The PDK used here is ASAP7 with modified .lib files: the timing, capacitance and power values were changed, while the .lef, .gds and wire RC files are unchanged. All results below are for the modified .lib, and differ from what the original PDK gives.

--- config.mk ---
export PLATFORM = asap7
export DESIGN_NAME = loop_perf_monitor
export DESIGN_NICKNAME = d
export VERILOG_FILES = /design/src/rtl/loop_perf_monitor.sv
export SDC_FILE = /design/constraint.sdc
export NUM_CORES = 2
export LEC_CHECK = 0
export BUFFER_PORTS_ARGS = -buffer_cell BUFx2_ASAP7_75t_R
export CORE_ASPECT_RATIO = 1.4
export CORE_MARGIN = 1
export CORE_UTILIZATION = 49
export CORNER = TC
export CTS_BUF_LIST = BUFx16f_ASAP7_75t_R
export DETAILED_ROUTE_END_ITERATION = 8
export GPL_ROUTABILITY_DRIVEN = 0
export PLACE_DENSITY = 0.73
export SYNTH_ARGS = -nofsm -noshare
export SYNTH_HDL_FRONTEND = slang
export SYNTH_SLANG_ARGS = --single-unit
export TC_NLDM_LIB_FILES = /design/modified/asap7sc7p5t_AO_RVT_TT_nldm_211120.lib /design/modified/asap7sc7p5t_INVBUF_RVT_TT_nldm_220122.lib /design/modified/asap7sc7p5t_OA_RVT_TT_nldm_211120.lib /design/modified/asap7sc7p5t_SIMPLE_RVT_TT_nldm_211120.lib /design/modified/asap7sc7p5t_SEQ_RVT_TT_nldm_220123.lib
--- constraint.sdc ---
# times in ps, capacitances in fF
create_clock -name clock -period 300 [get_ports clock]
set_clock_uncertainty 15 [all_clocks]
set_input_delay 45 -clock clock [delete_from_list [all_inputs] [get_ports clock]]
set_output_delay 45 -clock clock [all_outputs]
set_load 2 [all_outputs]
--- src/rtl/loop_perf_monitor.sv ---
// Loop profiler for HLS kernels: per-loop trip, iteration, active/stall cycle and
// latency counters derived from the FSM state vector, read through one registered port.
module loop_perf_monitor #(
  parameter int NUM_LOOPS = 4,
  parameter int STATE_W   = 16,
  parameter int CNT_W     = 32
) (
  input  logic                         clock,
  input  logic                         reset,
  input  logic [STATE_W-1:0]           cur_state,
  input  logic [NUM_LOOPS*STATE_W-1:0] body_mask,
  input  logic [NUM_LOOPS-1:0]         iter_start,
  input  logic [NUM_LOOPS-1:0]         iter_end,
  input  logic [NUM_LOOPS-1:0]         stall,
  input  logic                         freeze,
  input  logic                         clr,
  input  logic                         rd_req,
  input  logic [3:0]                   rd_loop,
  input  logic [2:0]                   rd_sel,
  output logic                         rd_valid,
  output logic [CNT_W-1:0]             rd_data,
  output logic [NUM_LOOPS-1:0]         busy
);

  typedef enum logic {CH_IDLE, CH_ACTIVE} ch_state_e;

  typedef struct packed {
    logic [CNT_W-1:0] trips;
    logic [CNT_W-1:0] iters_started;
    logic [CNT_W-1:0] iters_ended;
    logic [CNT_W-1:0] active_cycles;
    logic [CNT_W-1:0] stall_cycles;
    logic [CNT_W-1:0] last_latency;
    logic [CNT_W-1:0] max_latency;
  } counters_t;

  localparam logic [CNT_W-1:0] CNT_MAX = '1;

  function automatic logic [CNT_W-1:0] sat_inc(input logic [CNT_W-1:0] v);
    return (v == CNT_MAX) ? v : v + CNT_W'(1);
  endfunction

  counters_t [NUM_LOOPS-1:0] cnt_all;
  logic      [NUM_LOOPS-1:0] ovf_all;
  logic      [NUM_LOOPS-1:0] flight_all;

  for (genvar g = 0; g < NUM_LOOPS; g++) begin : g_ch
    ch_state_e        st_q, st_d;
    counters_t        cnt_q, cnt_d;
    logic [CNT_W-1:0] lat_q, lat_d;
    logic             ovf_q, ovf_d;
    logic             in_body;
    logic             sat_hit;

    assign in_body = |(cur_state & body_mask[g*STATE_W +: STATE_W]);

    // NOTE: every always_comb output is given its hold value first, so no path infers a latch.
    always_comb begin
      st_d    = st_q;
      cnt_d   = cnt_q;
      lat_d   = lat_q;
      ovf_d   = ovf_q;
      sat_hit = 1'b0;
      if (clr) begin
        st_d  = CH_IDLE;
        cnt_d = '0;
        lat_d = '0;
        ovf_d = 1'b0;
      end else if (!freeze) begin
        if (in_body) begin
          if (iter_start[g]) begin
            sat_hit             = sat_hit | (cnt_q.iters_started == CNT_MAX);
            cnt_d.iters_started = sat_inc(cnt_q.iters_started);
          end
          if (iter_end[g]) begin
            sat_hit           = sat_hit | (cnt_q.iters_ended == CNT_MAX);
            cnt_d.iters_ended = sat_inc(cnt_q.iters_ended);
          end
          if (stall[g]) begin
            sat_hit            = sat_hit | (cnt_q.stall_cycles == CNT_MAX);
            cnt_d.stall_cycles = sat_inc(cnt_q.stall_cycles);
          end
          // The entry cycle counts as an active cycle, so a k-cycle trip adds k.
          sat_hit             = sat_hit | (cnt_q.active_cycles == CNT_MAX);
          cnt_d.active_cycles = sat_inc(cnt_q.active_cycles);
          if (st_q == CH_IDLE) begin
            st_d        = CH_ACTIVE;
            sat_hit     = sat_hit | (cnt_q.trips == CNT_MAX);
            cnt_d.trips = sat_inc(cnt_q.trips);
            lat_d       = CNT_W'(1);
          end else begin
            sat_hit = sat_hit | (lat_q == CNT_MAX);
            lat_d   = sat_inc(lat_q);
          end
        end else if (st_q == CH_ACTIVE) begin
          st_d               = CH_IDLE;
          cnt_d.last_latency = lat_q;
          if (lat_q > cnt_q.max_latency) cnt_d.max_latency = lat_q;
        end
        ovf_d = ovf_q | sat_hit;
      end
    end

    // NOTE: state uses non-blocking assignments so all channels update from the same pre-edge values.
    always_ff @(posedge clock or negedge reset) begin
      if (!reset) begin
        st_q  <= CH_IDLE;
        cnt_q <= '0;
        lat_q <= '0;
        ovf_q <= 1'b0;
      end else begin
        st_q  <= st_d;
        cnt_q <= cnt_d;
        lat_q <= lat_d;
        ovf_q <= ovf_d;
      end
    end

    assign cnt_all[g]    = cnt_q;
    assign ovf_all[g]    = ovf_q;
    assign flight_all[g] = (cnt_q.iters_started != cnt_q.iters_ended);
    assign busy[g]       = (st_q == CH_ACTIVE);
  end

  // Out-of-range channel indices match no channel and read back as zero.
  logic [CNT_W-1:0] rd_mux;

  always_comb begin
    rd_mux = '0;
    for (int i = 0; i < NUM_LOOPS; i++) begin
      if (rd_loop == i[3:0]) begin
        case (rd_sel)
          3'd0: rd_mux = cnt_all[i].trips;
          3'd1: rd_mux = cnt_all[i].iters_started;
          3'd2: rd_mux = cnt_all[i].iters_ended;
          3'd3: rd_mux = cnt_all[i].active_cycles;
          3'd4: rd_mux = cnt_all[i].stall_cycles;
          3'd5: rd_mux = cnt_all[i].last_latency;
          3'd6: rd_mux = cnt_all[i].max_latency;
          3'd7: rd_mux = CNT_W'({flight_all[i], ovf_all[i], busy[i]});
        endcase
      end
    end
  end

  logic             rd_valid_q;
  logic [CNT_W-1:0] rd_data_q;

  always_ff @(posedge clock or negedge reset) begin
    if (!reset) begin
      rd_valid_q <= 1'b0;
      rd_data_q  <= '0;
    end else begin
      rd_valid_q <= rd_req;
      if (rd_req) rd_data_q <= rd_mux;
    end
  end

  assign rd_valid = rd_valid_q;
  assign rd_data  = rd_data_q;

endmodule
--- asap7_excerpts/config.mk ---
# Some lines of asap7/config.mk
# The design's config.mk overrides what is set with ?=.
export DONT_USE_CELLS          = *x1p*_ASAP7* *xp*_ASAP7*
export DONT_USE_CELLS          += SDF* ICG*
export IO_PLACER_H             ?= M4
export IO_PLACER_V             ?= M5
export PLACE_DENSITY ?= 0.60
export MIN_ROUTING_LAYER       ?= M2
export MIN_CLK_ROUTING_LAYER   ?= M4
export MAX_ROUTING_LAYER       ?= M7
--- asap7_excerpts/tech.lef ---
# Some lines of asap7/lef/asap7_tech_1x_201209.lef
LAYER M1
  TYPE ROUTING ;
  DIRECTION VERTICAL ;
  PITCH 0.036 ;
  WIDTH 0.018 ;
END M1
LAYER M2
  TYPE ROUTING ;
  DIRECTION HORIZONTAL ;
  WIDTH 0.018 ;
  PITCH 0.045 0.036 ;
END M2
LAYER M3
  TYPE ROUTING ;
  DIRECTION VERTICAL ;
  PITCH 0.036 ;
  WIDTH 0.018 ;
END M3
LAYER M4
  TYPE ROUTING ;
  DIRECTION HORIZONTAL ;
  PITCH 0.048 ;
  WIDTH 0.024 ;
END M4
LAYER M5
  TYPE ROUTING ;
  DIRECTION VERTICAL ;
  PITCH 0.048 ;
  WIDTH 0.024 ;
END M5
LAYER M6
  TYPE ROUTING ;
  DIRECTION HORIZONTAL ;
  PITCH 0.064 ;
  WIDTH 0.032 ;
END M6
LAYER M7
  TYPE ROUTING ;
  DIRECTION VERTICAL ;
  PITCH 0.064 ;
  WIDTH 0.032 ;
  TYPE ROUTING ;
  DIRECTION VERTICAL ;
END M7
# Some lines of asap7/lef/asap7sc7p5t_28_R_1x_220121a.lef
SITE asap7sc7p5t
  CLASS CORE ;
  SIZE 0.054 BY 0.270 ;
END asap7sc7p5t
--- asap7_excerpts/setRC.tcl ---
# Some lines of asap7/setRC.tcl
# Resistance in kohm and capacitance in fF, per um of wire. Final timing uses extracted values instead.
set_layer_rc -layer M2 -resistance 4.62311E-02 -capacitance 1.84542E-01
set_layer_rc -layer M3 -resistance 3.63251E-02 -capacitance 1.53955E-01
set_layer_rc -layer M4 -resistance 2.03083E-02 -capacitance 1.89434E-01
set_layer_rc -layer M5 -resistance 1.93005E-02 -capacitance 1.71593E-01
set_layer_rc -layer M6 -resistance 1.18619E-02 -capacitance 1.76146E-01
set_layer_rc -layer M7 -resistance 1.25311E-02 -capacitance 1.47030E-01
set_wire_rc -signal -resistance 3.23151E-02 -capacitance 1.73323E-01
set_wire_rc -clock -resistance 5.13971E-02 -capacitance 1.44549E-01
--- asap7_excerpts/modified/cells.lib ---
/* modified .lib (not the original values) */
/* Excerpt of the modified library that the flow read. It holds, for a selection of cell families,
   the type with the most total area after synthesis. Some cells of the worst setup path after
   layout are included. Some of that path's arcs have their delay table, with only the index points
   near the path's slews and loads. Of an arc's conditions, only those that set its delay on the
   path are kept. The other tables are samples, cut to their first index points. All files have the
   units and conditions of the first. Other cells, attributes and tables are omitted. */
/* /design/modified/asap7sc7p5t_AO_RVT_TT_nldm_211120.lib (modified) */
library (asap7sc7p5t_AO_RVT_TT_nldm_211120) {
  delay_model : table_lookup;
  capacitive_load_unit (1,ff);
  leakage_power_unit : "1pW";
  time_unit : "1ps";
  voltage_unit : "1V";
  input_threshold_pct_fall : 50;
  input_threshold_pct_rise : 50;
  nom_voltage : 0.7;
  output_threshold_pct_fall : 50;
  output_threshold_pct_rise : 50;
  slew_lower_threshold_pct_fall : 10;
  slew_lower_threshold_pct_rise : 10;
  slew_upper_threshold_pct_fall : 90;
  slew_upper_threshold_pct_rise : 90;
  lu_table_template (delay_template_7x7_x1) {
    variable_1 : input_net_transition;
    variable_2 : total_output_net_capacitance;
  }
  cell (AO21x1_ASAP7_75t_R) {
    area : 0.08748;
    leakage_power () {
      value : 61.8798;
    }
    pin (Y) {
      direction : output;
      function : "(A1 * A2) + (B)";
      max_capacitance : 46.08;
    }
    pin (A1) {
      direction : input;
      capacitance : 0.539344;
      rise_capacitance : 0.539344;
      fall_capacitance : 0.531055;
    }
    pin (A2) {
      direction : input;
      capacitance : 0.552919;
      rise_capacitance : 0.552919;
      fall_capacitance : 0.552522;
    }
    pin (B) {
      direction : input;
      capacitance : 0.553615;
      rise_capacitance : 0.547575;
      fall_capacitance : 0.553615;
    }
  }
  cell (AO31x2_ASAP7_75t_R) {
    area : 0.23328;
    pin (Y) {
      direction : output;
      function : "(A1 * A2 * A3) + (B)";
      max_capacitance : 92.16;
      timing () {
        related_pin : "B";
        timing_sense : positive_unate;
        timing_type : combinational;
        when : "(A1 * A2 * !A3)";
        cell_rise (delay_template_7x7_x1) {
          index_1 ("5, 10");
          index_2 ("5.76, 11.52");
          values ( \
            "24.7149, 33.4744", \
            "25.7537, 34.5022" \
          );
        }
      }
    }
    pin (A1) {
      direction : input;
      capacitance : 1.07433;
      rise_capacitance : 1.06262;
      fall_capacitance : 1.07433;
    }
    pin (A2) {
      direction : input;
      capacitance : 1.00001;
      rise_capacitance : 1.00001;
      fall_capacitance : 0.99812;
    }
    pin (A3) {
      direction : input;
      capacitance : 0.990031;
      rise_capacitance : 0.990031;
      fall_capacitance : 0.987276;
    }
    pin (B) {
      direction : input;
      capacitance : 0.884422;
      rise_capacitance : 0.884422;
      fall_capacitance : 0.88323;
    }
  }
}
/* /design/modified/asap7sc7p5t_INVBUF_RVT_TT_nldm_220122.lib (modified) */
library (asap7sc7p5t_INVBUF_RVT_TT_nldm_211120) {
  lu_table_template (delay_template_7x7_x1) {
    variable_1 : input_net_transition;
    variable_2 : total_output_net_capacitance;
  }
  power_lut_template (power_template_7x7_x1) {
    variable_1 : input_transition_time;
    variable_2 : total_output_net_capacitance;
  }
  cell (BUFx2_ASAP7_75t_R) {
    area : 0.0729;
    leakage_power () {
      value : 76.3986;
    }
    pin (Y) {
      direction : output;
      function : "A";
      max_capacitance : 92.16;
      internal_power () {
        related_pin : "A";
        rise_power (power_template_7x7_x1) {
          index_1 ("5, 10");
          index_2 ("1.44, 2.88");
          values ( \
            "0.180745, 0.189388", \
            "0.176954, 0.18488" \
          );
        }
      }
    }
    pin (A) {
      direction : input;
      capacitance : 0.582364;
      rise_capacitance : 0.582364;
      fall_capacitance : 0.582311;
    }
  }
  cell (BUFx3_ASAP7_75t_R) {
    area : 0.08748;
    pin (Y) {
      direction : output;
      function : "A";
      max_capacitance : 92.16;
      timing () {
        related_pin : "A";
        timing_sense : positive_unate;
        timing_type : combinational;
        cell_fall (delay_template_7x7_x1) {
          index_1 ("10, 20");
          index_2 ("1.44, 2.88");
          values ( \
            "11.9164, 13.3682", \
            "14.3146, 15.7537" \
          );
        }
      }
    }
    pin (A) {
      direction : input;
      capacitance : 0.686253;
      rise_capacitance : 0.686253;
      fall_capacitance : 0.686227;
    }
  }
  cell (INVx1_ASAP7_75t_R) {
    area : 0.04374;
    leakage_power () {
      value : 47.5777;
    }
    pin (Y) {
      direction : output;
      function : "!A";
      max_capacitance : 46.08;
      timing () {
        related_pin : "A";
        timing_sense : negative_unate;
        timing_type : combinational;
        cell_rise (delay_template_7x7_x1) {
          index_1 ("5, 10");
          index_2 ("0.72, 1.44, 2.88");
          values ( \
            "7.80508, 11.1206, 17.6003", \
            "9.83028, 13.126, 19.5636" \
          );
        }
      }
    }
    pin (A) {
      direction : input;
      capacitance : 0.471145;
      rise_capacitance : 0.471145;
      fall_capacitance : 0.470932;
    }
  }
}
/* /design/modified/asap7sc7p5t_OA_RVT_TT_nldm_211120.lib (modified) */
library (asap7sc7p5t_OA_RVT_TT_nldm_211120) {
  lu_table_template (delay_template_7x7_x1) {
    variable_1 : input_net_transition;
    variable_2 : total_output_net_capacitance;
  }
  cell (OA22x2_ASAP7_75t_R) {
    area : 0.1458;
    leakage_power () {
      value : 95.4165;
    }
    pin (Y) {
      direction : output;
      function : "(A1 * B1) + (A1 * B2) + (A2 * B1) + (A2 * B2)";
      max_capacitance : 92.16;
      timing () {
        related_pin : "A1";
        timing_sense : positive_unate;
        timing_type : combinational;
        cell_rise (delay_template_7x7_x1) {
          index_1 ("5, 10");
          index_2 ("1.44, 2.88, 5.76");
          values ( \
            "25.3866, 29.6507, 36.9912", \
            "27.1106, 31.3608, 38.7064" \
          );
        }
      }
    }
    pin (A1) {
      direction : input;
      capacitance : 0.46515;
      rise_capacitance : 0.45949;
      fall_capacitance : 0.46515;
    }
    pin (A2) {
      direction : input;
      capacitance : 0.497984;
      rise_capacitance : 0.497984;
      fall_capacitance : 0.497485;
    }
    pin (B1) {
      direction : input;
      capacitance : 0.425129;
      rise_capacitance : 0.425061;
      fall_capacitance : 0.425129;
    }
    pin (B2) {
      direction : input;
      capacitance : 0.47146;
      rise_capacitance : 0.47146;
      fall_capacitance : 0.465682;
    }
  }
}
/* /design/modified/asap7sc7p5t_SIMPLE_RVT_TT_nldm_211120.lib (modified) */
library (asap7sc7p5t_SIMPLE_RVT_TT_nldm_211120) {
  lu_table_template (delay_template_7x7_x1) {
    variable_1 : input_net_transition;
    variable_2 : total_output_net_capacitance;
  }
  power_lut_template (power_template_7x7_x1) {
    variable_1 : input_transition_time;
    variable_2 : total_output_net_capacitance;
  }
  cell (AND2x2_ASAP7_75t_R) {
    area : 0.08748;
    leakage_power () {
      value : 68.9016;
    }
    pin (Y) {
      direction : output;
      function : "(A * B)";
      max_capacitance : 92.16;
    }
    pin (A) {
      direction : input;
      capacitance : 0.372161;
      rise_capacitance : 0.372161;
      fall_capacitance : 0.361979;
    }
    pin (B) {
      direction : input;
      capacitance : 0.405268;
      rise_capacitance : 0.405039;
      fall_capacitance : 0.405268;
    }
  }
  cell (AND4x1_ASAP7_75t_R) {
    area : 0.10206;
    pin (Y) {
      direction : output;
      function : "(A * B * C * D)";
      max_capacitance : 46.08;
      timing () {
        related_pin : "C";
        timing_sense : positive_unate;
        timing_type : combinational;
        cell_rise (delay_template_7x7_x1) {
          index_1 ("5, 10, 20, 40");
          index_2 ("0.72, 1.44, 2.88, 5.76");
          values ( \
            "27.9578, 31.953, 38.6517, 50.4351", \
            "28.943, 32.9262, 39.6282, 51.4272", \
            "30.694, 34.6747, 41.3701, 53.1597", \
            "33.9024, 37.9205, 44.6502, 56.4838" \
          );
        }
      }
    }
    pin (A) {
      direction : input;
      capacitance : 0.457857;
      rise_capacitance : 0.456967;
      fall_capacitance : 0.457857;
    }
    pin (B) {
      direction : input;
      capacitance : 0.425441;
      rise_capacitance : 0.425441;
      fall_capacitance : 0.4167;
    }
    pin (C) {
      direction : input;
      capacitance : 0.422964;
      rise_capacitance : 0.422964;
      fall_capacitance : 0.412789;
    }
    pin (D) {
      direction : input;
      capacitance : 0.43719;
      rise_capacitance : 0.43719;
      fall_capacitance : 0.427198;
    }
  }
  cell (MAJx2_ASAP7_75t_R) {
    area : 0.13122;
    leakage_power () {
      value : 141.582;
    }
    pin (Y) {
      direction : output;
      function : "(A * B) + (A * C) + (B * C)";
      max_capacitance : 92.16;
      timing () {
        related_pin : "A";
        timing_sense : positive_unate;
        timing_type : combinational;
        cell_rise (delay_template_7x7_x1) {
          index_1 ("5, 10, 20");
          index_2 ("1.44, 2.88");
          values ( \
            "13.52, 15.9191", \
            "14.4404, 16.8347", \
            "16.4585, 18.8434" \
          );
        }
      }
    }
    pin (A) {
      direction : input;
      capacitance : 0.501999;
      rise_capacitance : 0.501693;
      fall_capacitance : 0.501999;
    }
    pin (B) {
      direction : input;
      capacitance : 0.947276;
      rise_capacitance : 0.939767;
      fall_capacitance : 0.947276;
    }
    pin (C) {
      direction : input;
      capacitance : 0.805568;
      rise_capacitance : 0.805568;
      fall_capacitance : 0.80487;
    }
  }
  cell (NAND2x1_ASAP7_75t_R) {
    area : 0.08748;
    leakage_power () {
      value : 60.2154;
    }
    pin (Y) {
      direction : output;
      function : "(!A) + (!B)";
      max_capacitance : 46.08;
      timing () {
        related_pin : "A";
        timing_sense : negative_unate;
        timing_type : combinational;
        cell_rise (delay_template_7x7_x1) {
          index_1 ("5, 10");
          index_2 ("0.72, 1.44, 2.88");
          values ( \
            "9.02808, 11.6069, 16.6368", \
            "10.5205, 13.184, 18.1971" \
          );
        }
      }
    }
    pin (A) {
      direction : input;
      capacitance : 0.990183;
      rise_capacitance : 0.990183;
      fall_capacitance : 0.953971;
    }
    pin (B) {
      direction : input;
      capacitance : 0.990331;
      rise_capacitance : 0.988843;
      fall_capacitance : 0.990331;
    }
  }
  cell (NOR2x1_ASAP7_75t_R) {
    area : 0.08748;
    leakage_power () {
      value : 62.3677;
    }
    pin (Y) {
      direction : output;
      function : "(!A * !B)";
      max_capacitance : 46.08;
      timing () {
        related_pin : "A";
        timing_sense : negative_unate;
        timing_type : combinational;
        cell_rise (delay_template_7x7_x1) {
          index_1 ("5, 10, 20");
          index_2 ("0.72, 1.44, 2.88");
          values ( \
            "10.8255, 14.098, 20.545", \
            "12.5793, 15.8777, 22.3581", \
            "15.3639, 19.0341, 25.5493" \
          );
        }
      }
    }
    pin (A) {
      direction : input;
      capacitance : 0.881197;
      rise_capacitance : 0.848094;
      fall_capacitance : 0.881197;
    }
    pin (B) {
      direction : input;
      capacitance : 0.895118;
      rise_capacitance : 0.895118;
      fall_capacitance : 0.892945;
    }
  }
  cell (OR2x2_ASAP7_75t_R) {
    area : 0.08748;
    pin (Y) {
      direction : output;
      function : "(A) + (B)";
      max_capacitance : 92.16;
      timing () {
        related_pin : "B";
        timing_sense : positive_unate;
        timing_type : combinational;
        cell_rise (delay_template_7x7_x1) {
          index_1 ("20, 40, 80");
          index_2 ("1.44, 2.88, 5.76");
          values ( \
            "15.1353, 17.3566, 21.3577", \
            "18.8146, 21.0833, 25.1254", \
            "23.8504, 26.2059, 30.2874" \
          );
        }
      }
    }
    pin (A) {
      direction : input;
      capacitance : 0.53712;
      rise_capacitance : 0.525185;
      fall_capacitance : 0.53712;
    }
    pin (B) {
      direction : input;
      capacitance : 0.55201;
      rise_capacitance : 0.55201;
      fall_capacitance : 0.550733;
    }
  }
  cell (OR3x1_ASAP7_75t_R) {
    area : 0.08748;
    leakage_power () {
      value : 48.4054;
    }
    pin (Y) {
      direction : output;
      function : "(A) + (B) + (C)";
      max_capacitance : 46.08;
    }
    pin (A) {
      direction : input;
      capacitance : 0.627;
      rise_capacitance : 0.627;
      fall_capacitance : 0.624777;
    }
    pin (B) {
      direction : input;
      capacitance : 0.586246;
      rise_capacitance : 0.574248;
      fall_capacitance : 0.586246;
    }
    pin (C) {
      direction : input;
      capacitance : 0.586549;
      rise_capacitance : 0.573431;
      fall_capacitance : 0.586549;
    }
  }
  cell (TIEHIx1_ASAP7_75t_R) {
    area : 0.04374;
    leakage_power () {
      value : 0.42088;
    }
    pin (H) {
      direction : output;
      function : "1";
    }
  }
  cell (XNOR2x2_ASAP7_75t_R) {
    area : 0.16038;
    pin (Y) {
      direction : output;
      function : "(A * B) + (!A * !B)";
      max_capacitance : 92.16;
      timing () {
        related_pin : "B";
        timing_sense : negative_unate;
        timing_type : combinational;
        when : "!A";
        cell_rise (delay_template_7x7_x1) {
          index_1 ("5, 10");
          index_2 ("1.44, 2.88");
          values ( \
            "23.1247, 25.8328", \
            "24.3847, 27.0746" \
          );
        }
      }
    }
    pin (A) {
      direction : input;
      capacitance : 0.894843;
      rise_capacitance : 0.890922;
      fall_capacitance : 0.894843;
    }
    pin (B) {
      direction : input;
      capacitance : 0.86512;
      rise_capacitance : 0.86512;
      fall_capacitance : 0.768908;
    }
  }
  cell (XOR2x2_ASAP7_75t_R) {
    area : 0.16038;
    leakage_power () {
      value : 131.612;
    }
    pin (Y) {
      direction : output;
      function : "(A * !B) + (!A * B)";
      max_capacitance : 92.16;
      internal_power () {
        related_pin : "B";
        when : "!A";
        rise_power (power_template_7x7_x1) {
          index_1 ("5, 10");
          index_2 ("1.44, 2.88");
          values ( \
            "0.243613, 0.251231", \
            "0.240165, 0.248204" \
          );
        }
      }
    }
    pin (A) {
      direction : input;
      capacitance : 0.84717;
      rise_capacitance : 0.772015;
      fall_capacitance : 0.84717;
    }
    pin (B) {
      direction : input;
      capacitance : 0.894269;
      rise_capacitance : 0.894269;
      fall_capacitance : 0.88719;
    }
  }
}
/* /design/modified/asap7sc7p5t_SEQ_RVT_TT_nldm_220123.lib (modified) */
library (asap7sc7p5t_SEQ_RVT_TT_nldm_220123) {
  lu_table_template (delay_template_7x7) {
    variable_1 : input_net_transition;
    variable_2 : total_output_net_capacitance;
  }
  power_lut_template (passive_power_template_7x1) {
    variable_1 : input_transition_time;
  }
  cell (DFFASRHQNx1_ASAP7_75t_R) {
    area : 0.37908;
    leakage_power () {
      value : 262.585;
    }
    pin (QN) {
      direction : output;
      function : "IQN";
      max_capacitance : 46.08;
      timing () {
        related_pin : "CLK";
        timing_sense : non_unate;
        timing_type : rising_edge;
        cell_fall (delay_template_7x7) {
          index_1 ("20, 40");
          index_2 ("0.72, 1.44, 2.88");
          values ( \
            "52.7944, 58.1595, 66.5217", \
            "57.9997, 63.3713, 71.736" \
          );
        }
      }
    }
    pin (CLK) {
      direction : input;
      capacitance : 0.527705;
      rise_capacitance : 0.527705;
      fall_capacitance : 0.525649;
      internal_power () {
        when : "(!D * !RESETN * !SETN * !QN)";
        rise_power (passive_power_template_7x1) {
          index_1 ("5, 10");
          values ( \
            "0.520677, 0.515011" \
          );
        }
      }
    }
    pin (D) {
      direction : input;
      capacitance : 0.640314;
      rise_capacitance : 0.640314;
      fall_capacitance : 0.636981;
    }
    pin (RESETN) {
      direction : input;
      capacitance : 0.843361;
      rise_capacitance : 0.843361;
      fall_capacitance : 0.840549;
    }
    pin (SETN) {
      direction : input;
      capacitance : 1.23057;
      rise_capacitance : 1.22805;
      fall_capacitance : 1.23057;
    }
    ff (IQN,IQNN) {
      clear : "!SETN";
      clocked_on : "CLK";
      next_state : "!D";
      preset : "!RESETN";
    }
  }
}
(results with the modified .lib)
Cells and area after synthesis, for the excerpt's cell types.
Instances and area: DFFASRHQNx1 (number 1065, total area 403.720 µm²); XOR2x2 (number 280, total area 44.906 µm²); BUFx2 (number 571, total area 41.626 µm²); OA22x2 (number 253, total area 36.887 µm²); AND2x2 (number 411, total area 35.954 µm²); NAND2x1 (number 381, total area 33.330 µm²); OR3x1 (number 369, total area 32.280 µm²); XNOR2x2 (number 176, total area 28.227 µm²); AO21x1 (number 279, total area 24.407 µm²); INVx1 (number 450, total area 19.683 µm²); NOR2x1 (number 220, total area 19.246 µm²); AND4x1 (number 155, total area 15.819 µm²); OR2x2 (number 149, total area 13.035 µm²); MAJx2 (number 30, total area 3.937 µm²); AO31x2 (number 5, total area 1.166 µm²); BUFx3 (number 3, total area 0.262 µm²); TIEHIx1 (number 1, total area 0.044 µm²); other types (28) (number 1858, total area 218.992 µm²); all cells (number 6656, total area 973.521 µm²).

Worst setup path after layout, arc by arc. With extracted wires. A load is pins plus wire; the timer also models wire resistance, so a delay can differ from the table's value at that load.

Path type: register to register. Clock arrival at the launching flip-flop: 65.1 ps.

Arcs: DFFASRHQNx1 (timing arc CLK -> QN, transitions rise -> fall, input wire delay 0.0 ps, slew at the input 22.3 ps, load capacitance 0.82 fF, cell delay 54.1 ps, arrival at the output 119.2 ps); BUFx3 (timing arc A -> Y, transitions fall -> fall, input wire delay 0.1 ps, slew at the input 19.9 ps, load capacitance 1.78 fF, cell delay 14.6 ps, arrival at the output 133.9 ps); XNOR2x2 (timing arc B -> Y, transitions fall -> rise, input wire delay 0.1 ps, slew at the input 5.9 ps, load capacitance 0.56 fF, cell delay 21.7 ps, arrival at the output 155.7 ps); AND4x1 (timing arc C -> Y, transitions rise -> rise, input wire delay 0.0 ps, slew at the input 7.3 ps, load capacitance 1.58 fF, cell delay 33.0 ps, arrival at the output 188.8 ps); AND4x1 (timing arc A -> Y, transitions rise -> rise, input wire delay 0.2 ps, slew at the input 21.3 ps, load capacitance 2.34 fF, cell delay 37.3 ps, arrival at the output 226.3 ps); AND4x1 (timing arc A -> Y, transitions rise -> rise, input wire delay 0.5 ps, slew at the input 28.0 ps, load capacitance 1.43 fF, cell delay 34.9 ps, arrival at the output 261.6 ps); OR2x2 (timing arc B -> Y, transitions rise -> rise, input wire delay 0.1 ps, slew at the input 20.1 ps, load capacitance 1.48 fF, cell delay 15.2 ps, arrival at the output 276.8 ps); AO31x2 (timing arc B -> Y, transitions rise -> rise, input wire delay 0.2 ps, slew at the input 8.1 ps, load capacitance 10.35 fF, cell delay 31.7 ps, arrival at the output 308.7 ps); BUFx6f (timing arc A -> Y, transitions rise -> rise, input wire delay 0.6 ps, slew at the input 39.3 ps, load capacitance 5.55 fF, cell delay 16.9 ps, arrival at the output 326.2 ps); AND4x1 (timing arc C -> Y, transitions rise -> rise, input wire delay 1.4 ps, slew at the input 10.2 ps, load capacitance 0.70 fF, cell delay 28.8 ps, arrival at the output 356.4 ps); AO21x1 (timing arc B -> Y, transitions rise -> rise, input wire delay 0.1 ps, slew at the input 14.0 ps, load capacitance 0.74 fF, cell delay 12.2 ps, arrival at the output 368.7 ps).

Data arrival time: 368.7 ps. Required time: 330.3 ps. Path slack: -38.5 ps.

(results with the modified .lib)
==> metrics.yaml <==
dp_hpwl_mm: 24.7
initial_core_util: 0.491
grt_pass1_vias: 71600
first_pass_iters: 5
endpoint: "cnt_all[226]"
fin_setup_tns_ps: -5331
critical_path_class: "flop to flop"
switching_power_uw: 2350
syn_avg_cell_area_um2: 0.146
clk_latency_ps: 68
layout_setup_ws_ps: -38.5
swShare: 0.270
synthArstFlopShare: 1.00
period_share: 1.13
wl_per_cell_um: 3.25
h-tree-depth: 2
drt_iter0_markers: 2512
num_io_pins: 141
report.final.slew_viol_count: 17
seq_power_share: 0.528
leakage_uw: 0.697
grt_pass1_wl_mm: 44.6
tightest_slew_ps: 332
netlist_area_um2: 974
final_layout_size_suffix_gt1_frac: 0.435
die_w_um: 39.7
r2r_start: "g_ch[1].lat_q[15]"
route.detailed.drc: 0
violations: "max-slew violations, negative setup slack"
cp_max_fo: 6
relSlewSlack: -0.0364
fmaxAchievable_mhz: 2950
hp-class: "input port to async pin"
portBuffers: 140
cts_tree: "done"
design.core.area_um2: 1980
r2r-end: "cnt_all[226]"
avgViaCountPerCell: 8.40
gr-total-overflow: 0
antenna_cells: 0
dr_total_vias: 81800
status: "finished, violations left"
maxCapViolCount: 0
die_y_um: 54.7
required_ps: 330
synth_ff_type: "DFFASRHQNx1"
drt_wl_total_mm: 31.7
clk_pin_slew_ps: 22
cts_made_buffers: 53
rsz0062_at_grt: "yes"
power.total_uw: 8690
ys_seq_elements: 1065
power_frac_clock: 0.363
cts_buffer_depth: 3
p_per_area_nw_per_um2: 7170
start_kind: "flop"
hold_viol: 0
intPower_uw: 6340
holdWs_ps: 6.23
cp-end-kind: "flop"
grt_max_degree: 93
yosysSeqAreaShare: 0.415
row_count: 195
syn_to_final_growth_pct: 24.6
critical_path.startpoint: "g_ch[1].lat_q[15]"
fin_crit_ps: 338
final_core_util: 0.612
synth.distinct_cells: 45
root_buffer: "BUFx16f"
reg2reg_depth: 10
netlist_instances: 6656
dieArea_um2: 2170
vdd_drop_max_v: 0.00795
combPwrFrac: 0.109
rrSetupSlack_ps: -38
setup_violations: 350
fillers: 9568
detail-route-antenna-nets: 0
ys_warn_count: 1
layout.nets: 9314
cts.sinks: 1065
arrival_ps: 369
grt.total_usage: 0.168
[power groups by stage]
stage	clock [uW]	combinational [uW]	sequential, uW
floorplan	0	539	4700
global placement	0	873	4700
detailed placement	0	879	4700
CTS	3130	912	4610
global route	3240	976	4590
finish	3150	949	4590
[flip-flops by register name, indices dropped and copies added (netlist names)]
name	cells
cnt_all	896
g_ch.lat_q	128
g_ch.ovf_q	4
g_ch.st_q	4
rd_data	32
rd_valid	1
[metrics by stage]
stage | setup WS, ps | cell area (um^2) | std cells
global route | -42.7 | 1210 | 9742
finish | -38.5 | 1210 | 9742
global placement | -60.7 | 1150 | 9370
detailed placement | -64.0 | 1150 | 9370
CTS | -32.7 | 1200 | 9635
floorplan | -29.4 | 1020 | 7720
[worst min path at each step]
stage	start	endpoint	slack [ps]	cells past startpoint
after floorplan	reset	cnt_all[0]	11	0
after global placement	rd_data[9]	rd_data[9]	35	1
after detailed placement	rd_data[16]	rd_data[16]	35	1
after CTS	reset	cnt_all[594]	0.6	4
after global routing	reset	cnt_all[487]	8	4
final	reset	cnt_all[592]	6	4
[routing by layer]
layer,global-route usage,wire (um),up-vias
M1,-,-,27800
M2,0.332,8140,45000
M3,0.349,15700,7843
M4,0.0675,5390,1023
M5,0.0712,2240,69
M6,0.00151,68,26
M7,0.00521,121,-
[repair_timing]
item                       in CTS  in global routing
gates cloned                   24                  5
setup endpoints to repair     417                497
pin swaps                     312                281
gates resized for setup       196                118
hold endpoints to repair      222                  0
setup buffers                 136                118
hold buffers                   11                  0
[final cells by class]
class                           count  area, um^2  area share
Sequential cell                  1065         404       0.333
Timing Repair Buffer             2010         187       0.154
Clock inverter                     44        5.58     0.00460
Tie cell                         1065        46.6      0.0384
Multi-Input combinational cell   4563         519       0.427
Inverter                          452        20.1      0.0166
Clock buffer                       55        17.6      0.0145
Tap cell                          488        14.2      0.0117
[logic make-up after synthesis]
family	after synthesis	share of synthesized area
other	1	0.0000449
flip-flops	1065	0.415
adder cells (fa/ha/maj)	30	0.00404
XOR/XNOR	456	0.0751
AO/OA/AOI/OAI	1522	0.198
buffers and inverters	1028	0.0636
AND/OR/NAND/NOR	2554	0.244
[worst max-delay path: stages (launching register included)]
cell and delay [ps]:
DFFASRHQNx1 54, BUFx3 15, XNOR2x2 22, AND4x1 33, AND4x1 37, AND4x1 35
OR2x2 15, AO31x2 32, BUFx6f 17, AND4x1 29, AO21x1 12
[placed cells by master (no fill, tap or decap), types with 102 or more instances in the layout]
cell / count
XNOR2x2: 176
NOR2x1: 203
NAND2x1: 372
AND3x1: 394
OAI21x1: 189
INVx1: 436
BUFx3: 1657
AND2x2: 318
BUFx2: 149
TIEHIx1: 1065
OA21x2: 102
OR2x2: 146
BUFx6f: 180
AO21x1: 275
DFFASRHQNx1: 1065
OR4x1: 275
OR5x1: 113
XOR2x2: 280
OR3x1: 358
OA22x2: 253
OA211x2: 263
AND4x1: 151
[synth_stat cells (149+ instances only)]
master       number  area (um^2)
NOR2x1          220         19.2
OR2x2           149         13.0
AO21x1          279         24.4
INVx1           450         19.7
XNOR2x2         176         28.2
AND2x2          411         36.0
AND4x1          155         15.8
OA22x2          253         36.9
OR3x1           369         32.3
NAND2x1         381         33.3
DFFASRHQNx1    1065          404
OA211x2         263         30.7
OAI21x1         189         22.0
OR4x1           285         29.1
BUFx2           571         41.6
XOR2x2          280         44.9
AND3x1          400         35.0
Note: power is estimated with default switching activity, not from simulation.
